$ cat config.mk
export PLATFORM = asap7
export DESIGN_NAME = id_seg_flat
export DESIGN_NICKNAME = d
export VERILOG_FILES = /design/src/rtl/id_seg_if.sv /design/src/rtl/id_seg.sv /design/src/flat_wrapper.sv
export SDC_FILE = /design/constraint.sdc
export NUM_CORES = 2
export LEC_CHECK = 0
export ABC_AREA = 1
export BUFFER_PORTS_ARGS = -buffer_cell BUFx2_ASAP7_75t_R
export CELL_PAD_IN_SITES_DETAIL_PLACEMENT = 1
export CELL_PAD_IN_SITES_GLOBAL_PLACEMENT = 1
export CORE_UTILIZATION = 54
export CORNER = BC
export DETAILED_ROUTE_END_ITERATION = 10
export MAX_ROUTING_LAYER = M5
export PLACE_DENSITY = 0.92
export SYNTH_ARGS = -nofsm -noshare
export SYNTH_HDL_FRONTEND = slang
export SYNTH_SLANG_ARGS = --single-unit
export TNS_END_PERCENT = 5
$ cat constraint.sdc
# times in ps, capacitances in fF
create_clock -name clk -period 290 [get_ports clk]
set_input_delay 43.5 -clock clk [delete_from_list [all_inputs] [get_ports clk]]
set_output_delay 43.5 -clock clk [all_outputs]
set_load 5 [all_outputs]
$ cat src/rtl/id_seg_if.sv
// Bundle between the IF/WB side of the pipeline and the ID stage: incoming
// instruction, write-back port and the registered ID/EX outputs.
interface id_seg_if;
  logic [31:0] NPCi;
  logic [31:0] IR;
  logic        WBFlag;
  logic [4:0]  WBAddr;
  logic [31:0] WBVal;
  logic [31:0] NPCo;
  logic [31:0] IRo;
  logic [31:0] A;
  logic [31:0] B;
  logic [31:0] Imm;

  modport master (
    output NPCi, IR, WBFlag, WBAddr, WBVal,
    input  NPCo, IRo, A, B, Imm
  );

  modport slave (
    input  NPCi, IR, WBFlag, WBAddr, WBVal,
    output NPCo, IRo, A, B, Imm
  );
endinterface

$ cat src/rtl/id_seg.sv
// Instruction-decode stage: 32x32 register file with write-through bypass,
// operand/immediate decode and the ID/EX pipeline register.
module id_seg (
  input logic     clk,
  input logic     rst,
  id_seg_if.slave bus
);
  localparam int DATA_W = 32;
  localparam int REG_N  = 32;

  localparam logic [5:0] OP_J    = 6'h02;
  localparam logic [5:0] OP_JAL  = 6'h03;
  localparam logic [5:0] OP_ANDI = 6'h0C;
  localparam logic [5:0] OP_ORI  = 6'h0D;
  localparam logic [5:0] OP_XORI = 6'h0E;

  logic [DATA_W-1:0] regs [REG_N];

  logic [4:0]        rs_p0;
  logic [4:0]        rt_p0;
  logic [DATA_W-1:0] src_a_p0;
  logic [DATA_W-1:0] src_b_p0;
  logic [DATA_W-1:0] imm_p0;

  logic [DATA_W-1:0] npc_p1;
  logic [DATA_W-1:0] ir_p1;
  logic [DATA_W-1:0] a_p1;
  logic [DATA_W-1:0] b_p1;
  logic [DATA_W-1:0] imm_p1;

  function automatic logic [DATA_W-1:0] ext_imm(input logic [DATA_W-1:0] ir);
    logic signed [15:0]       imm16;
    logic signed [DATA_W-1:0] sext;
    imm16 = ir[15:0];
    sext  = DATA_W'(imm16);
    case (ir[31:26])
      OP_ANDI, OP_ORI, OP_XORI: ext_imm = {16'h0, ir[15:0]};
      OP_J, OP_JAL:             ext_imm = {6'h0, ir[25:0]};
      default:                  ext_imm = sext;
    endcase
  endfunction

  // A write-back landing on the same edge must be seen by the instruction in decode.
  function automatic logic [DATA_W-1:0] read_op(
    input logic [4:0]        idx,
    input logic              wb_en,
    input logic [4:0]        wb_idx,
    input logic [DATA_W-1:0] wb_val,
    input logic [DATA_W-1:0] rf_val
  );
    if (idx == 5'd0)
      read_op = '0;
    else if (wb_en && (wb_idx == idx))
      read_op = wb_val;
    else
      read_op = rf_val;
  endfunction

  // Stage p0: combinational decode of the incoming instruction
  always_comb begin
    rs_p0    = bus.IR[25:21];
    rt_p0    = bus.IR[20:16];
    src_a_p0 = read_op(rs_p0, bus.WBFlag, bus.WBAddr, bus.WBVal, regs[rs_p0]);
    src_b_p0 = read_op(rt_p0, bus.WBFlag, bus.WBAddr, bus.WBVal, regs[rt_p0]);
    imm_p0   = ext_imm(bus.IR);
  end

  always_ff @(posedge clk) begin
    if (rst) begin
      for (int i = 0; i < REG_N; i++)
        regs[i] <= '0;
    end else if (bus.WBFlag && (bus.WBAddr != 5'd0)) begin
      regs[bus.WBAddr] <= bus.WBVal;
    end
  end

  // Stage p1: ID/EX pipeline register
  always_ff @(posedge clk) begin
    if (rst) begin
      npc_p1 <= '0;
      ir_p1  <= '0;
      a_p1   <= '0;
      b_p1   <= '0;
      imm_p1 <= '0;
    end else begin
      npc_p1 <= bus.NPCi;
      ir_p1  <= bus.IR;
      a_p1   <= src_a_p0;
      b_p1   <= src_b_p0;
      imm_p1 <= imm_p0;
    end
  end

  assign bus.NPCo = npc_p1;
  assign bus.IRo  = ir_p1;
  assign bus.A    = a_p1;
  assign bus.B    = b_p1;
  assign bus.Imm  = imm_p1;
endmodule

$ cat src/flat_wrapper.sv
// flat-port wrapper written by rule: the top's interface ports become plain ports
module id_seg_flat 
  (clk, rst, bus_NPCi, bus_IR, bus_WBFlag, bus_WBAddr, bus_WBVal, bus_NPCo, bus_IRo, bus_A, bus_B, bus_Imm);
  id_seg_if bus_i ();
  input logic clk;
  input logic rst;
  input wire logic [$bits(bus_i.NPCi)-1:0] bus_NPCi;
  input wire logic [$bits(bus_i.IR)-1:0] bus_IR;
  input wire logic [$bits(bus_i.WBFlag)-1:0] bus_WBFlag;
  input wire logic [$bits(bus_i.WBAddr)-1:0] bus_WBAddr;
  input wire logic [$bits(bus_i.WBVal)-1:0] bus_WBVal;
  output wire logic [$bits(bus_i.NPCo)-1:0] bus_NPCo;
  output wire logic [$bits(bus_i.IRo)-1:0] bus_IRo;
  output wire logic [$bits(bus_i.A)-1:0] bus_A;
  output wire logic [$bits(bus_i.B)-1:0] bus_B;
  output wire logic [$bits(bus_i.Imm)-1:0] bus_Imm;
  assign bus_i.NPCi = bus_NPCi;
  assign bus_i.IR = bus_IR;
  assign bus_i.WBFlag = bus_WBFlag;
  assign bus_i.WBAddr = bus_WBAddr;
  assign bus_i.WBVal = bus_WBVal;
  assign bus_NPCo = bus_i.NPCo;
  assign bus_IRo = bus_i.IRo;
  assign bus_A = bus_i.A;
  assign bus_B = bus_i.B;
  assign bus_Imm = bus_i.Imm;
  id_seg u_core (.clk(clk), .rst(rst), .bus(bus_i));
endmodule
==> run_results.csv <==
group,metric,value,unit
run_status,status,"completed",
worst_setup_path,worst_path_max_delay_cell,"DFFHQNx1",
placed_design,hpwl,20510,um
detailed_routing,totalWireLength,33650,um
detailed_routing,m3_wirelength,16620,um
yosys,synthCells,7570,
sta,setup_viol,0,
floorplanning,row_count,152,
yosys,synth.area.top_cells,"DFFHQNx1 36%, AO22x1 14%, AO21x1 6.7%, AOI21x1 6.2%, NAND2x1 6.1%",
yosys,synth-seq-cells,1131,
global_route,grt_pass1_vias,68567,
clock_network,numCtsBuffers,58,
worst_setup_path,start_kind,"register",
detailed_routing,drt_pass1_iterations,5,
floorplanning,initial_core_util,54.55,%
final_layout,drive_gt1_share,19.42,%
worst_setup_path,cp_num_buf_inv,2,
placed_design,gp_congestion,0.7098,
pwr,ir_worst_vdd,0.008687,V
pwr,leakagePower,0.6083,uW
worst_setup_path,slowest_delay,55,ps
detailed_routing,wl_m4,6281,um
worst_setup_path,r2r_setup_slack,120,ps
clock_network,htreeDepth,2,
worst_setup_path,startpoint,"u_core.bus.B[18]$_SDFF_PP0_",
placed_design,placedCellCount,7826,
final_layout,instances_no_fill,8186,
clock_network,clk_latency,92,ps
yosys,synth_top_area_share,35.66,%
sta,tightest_slew,174.3,ps
worst_setup_path,r2r_end,"u_core.bus.A[18]$_SDFF_PP0_",
worst_setup_path,path_depth,2,
detailed_routing,wl_m2,9472,um
sta,hold_viol,0,
floorplanning,core-area,1695,um^2
clock_network,ctsResizeCount,0,
yosys,synth_warnings,1,
clock_network,cts.sinks,1131,
worst_setup_path,crit_required,247,ps
yosys,synth-seq-area-share,35.66,%
worst_setup_path,cp_top_family,"flip-flops",
yosys,synth_largest_area_cell,"DFFHQNx1",
final_layout,final_cell_mix,"1198 x INVx1, 1131 x DFFHQNx1, 959 x AO22x1",
yosys,postSynthAreaPerCell,0.1222,um^2
worst_hold_path,hold_path_class,"in2reg",
floorplanning,dieArea,1882,um^2
final_layout,nNetsFinal,7862,
detailed_routing,wl_per_cell,4.111,um
worst_setup_path,r2r_start,"u_core.regs[24][18]$_SDFFCE_PN0P_",
floorplanning,ios,264,
final_layout,final_common_cell,"INVx1",
clock_network,tritoncts,"done",
final_layout,fin_area,984.0,um^2
worst_setup_path,reg2regPathDepth,7,
yosys,ys_types,34,
sta,rsz0062_at_grt,"false",
global_route,grt_overflow,0,
clock_network,cts-root-buf,"BUFx8",
global_route,grt_pass1_wl,46800,um
flow_run,max_cap_viol_count,0,
detailed_routing,drtIter0Drc,1632,
worst_setup_path,endpoint,"bus_B[18]",
sta,fmax,4378,MHz
clock_network,clk_pin_slew_worst_paths,21,ps
yosys,synth_nets,7674,
worst_setup_path,cp.arrival,185,ps
placed_design,port_buffers,263,
sta,slew_violations,0,
clock_network,cts_setup_buffers,0,
sta,fin_crit_sh,78.76,%
sta,min_period,228.4,ps
sta,finalSetupTns,0,ps
detailed_routing,route.detailed.drc,0,
global_route,track_usage,26.76,%
worst_setup_path,cp_max_fo,1,
pwr,power_density,13220,nW/um^2
final_layout,syn2layout_area_growth,6.392,%
worst_setup_path,crit_path_end_kind,"output pin",
detailed_routing,via_per_inst,9.488,
detailed_routing,final_antenna_net_count,0,
worst_setup_path,critPathKind,"reg2out",
yosys,syn_area,924.9,um^2
worst_setup_path,worstPathCellList,"INVx1 > BUFx2",
final_layout,antenna_cells,0,
sta,fin_skew,10.56,ps
global_route,grt_max_degree,56,
sta,slew_headroom,45.54,%
floorplanning,fp.dieW,43.38,um
placed_design,dpl_cell_area,937.2,um^2
detailed_routing,detailroute.via_count,77669,
floorplanning,die_h,43.38,um
clock_network,cts_buffer_depth,3,
where the power goes:
part	switching (uW)	internal [uW]	total (uW)	leakage [uW]
combinational	1330	687	2020	0.394
sequential	46.8	5960	6010	0.186
clock	2250	2730	4980	0.0280
layout make-up:
class / count / area [um^2]
repair buffers: 853 / 76.40
clock inverters: 9 / 0.7873
well taps: 381 / 11.11
clock buffers: 98 / 27.57
inverters: 1217 / 53.79
fillers: 11939 / 711.4
flip-flops and latches: 1131 / 329.8
multi-input cells: 4497 / 484.5
flip-flops by register name, summed over array words and instances (netlist names):
name             flops
u_core.regs        992
u_core.bus.A        32
u_core.bus.B        32
u_core.bus.NPCo     32
u_core.bus.Imm      27
u_core.bus.IRo      16
stage by stage:
step | hold WS (ps) | setup WS (ps) | util, % | power (uW)
2_1_floorplan | 44.38 | 79.79 | - | 7656
3_3_place_gp | 45.77 | 14.33 | 55.28 | 8063
3_5_place_dp | 46.12 | 12.99 | 55.28 | 8086
4_1_cts | 0.3089 | 56.75 | 58.04 | 12870
5_1_grt | 4.940 | 55.61 | 58.04 | 13110
6_report | 7.772 | 61.61 | 58.04 | 13010
what timing repair did:
action,CTS,global route
setup endpoints to repair,0,0
hold buffers,253,0
endpoints found under the hold margin,707,0
worst register-to-register path, stage by stage (launching register included):
cell,delay [ps]
DFFHQNx1,46
NAND2x1,15
OAI21x1,10
AOI21x1,14
AOI21x1,10
NAND2x1,16
AOI21x1,12
AOI21x1,22
how the worst min path moves through the flow:
stage / startpoint / to / slack [ps] / cells after the start
2_1_floorplan: u_core.regs[6][13]$_SDFFCE_PN0P_ / u_core.regs[6][13]$_SDFFCE_PN0P_ / 44 / 2
3_3_place_gp: u_core.regs[15][19]$_SDFFCE_PN0P_ / u_core.regs[15][19]$_SDFFCE_PN0P_ / 46 / 2
3_5_place_dp: u_core.regs[15][22]$_SDFFCE_PN0P_ / u_core.regs[15][22]$_SDFFCE_PN0P_ / 46 / 2
4_1_cts: bus_WBVal[14] / u_core.bus.A[14]$_SDFF_PP0_ / 0.3 / 4
5_1_grt: bus_NPCi[1] / u_core.bus.NPCo[1]$_SDFF_PP0_ / 5 / 6
6_report: bus_WBVal[2] / u_core.regs[30][2]$_SDFFCE_PN0P_ / 8 / 3
synth_stat cells (all sizes together):
master	n
AND5	1
AND3	31
AOI22	186
NAND2	656
AO21	708
OA21	364
NOR2	473
AO22	992
XOR2	2
XNOR2	7
DFFHQN	1131
AND2	112
INV	1217
OR3	1
NOR3	14
OAI21	446
NAND3	1
OR4	4
BUF	725
AOI21	491
OAI22	8
routing by layer:
metal  track usage, %  vias to the layer above  part of all wire (%)
M7                  -                        -                     0
M6                  -                        0                     0
M5              4.368                        0                   3.8
M4              6.536                     1111                    19
M3              44.07                     8196                    49
M2              44.81                    42736                    28
M1                  -                    25626                     -
cell families (layout without fill, tap and decap cells):
| logic type | count (synthesis) | in the layout | synth area share, % |
|---|---|---|---|
| AO/OA/AOI/OAI | 3195 | 3195 | 39.72 |
| buffers and inverters | 1942 | 2177 | 11.97 |
| AND/OR/NAND/NOR | 1293 | 1293 | 12.50 |
| flip-flops | 1131 | 1131 | 35.66 |
| XOR/XNOR | 9 | 9 | 0.1561 |
No activity file was read; power rests on OpenSTA's default activity.
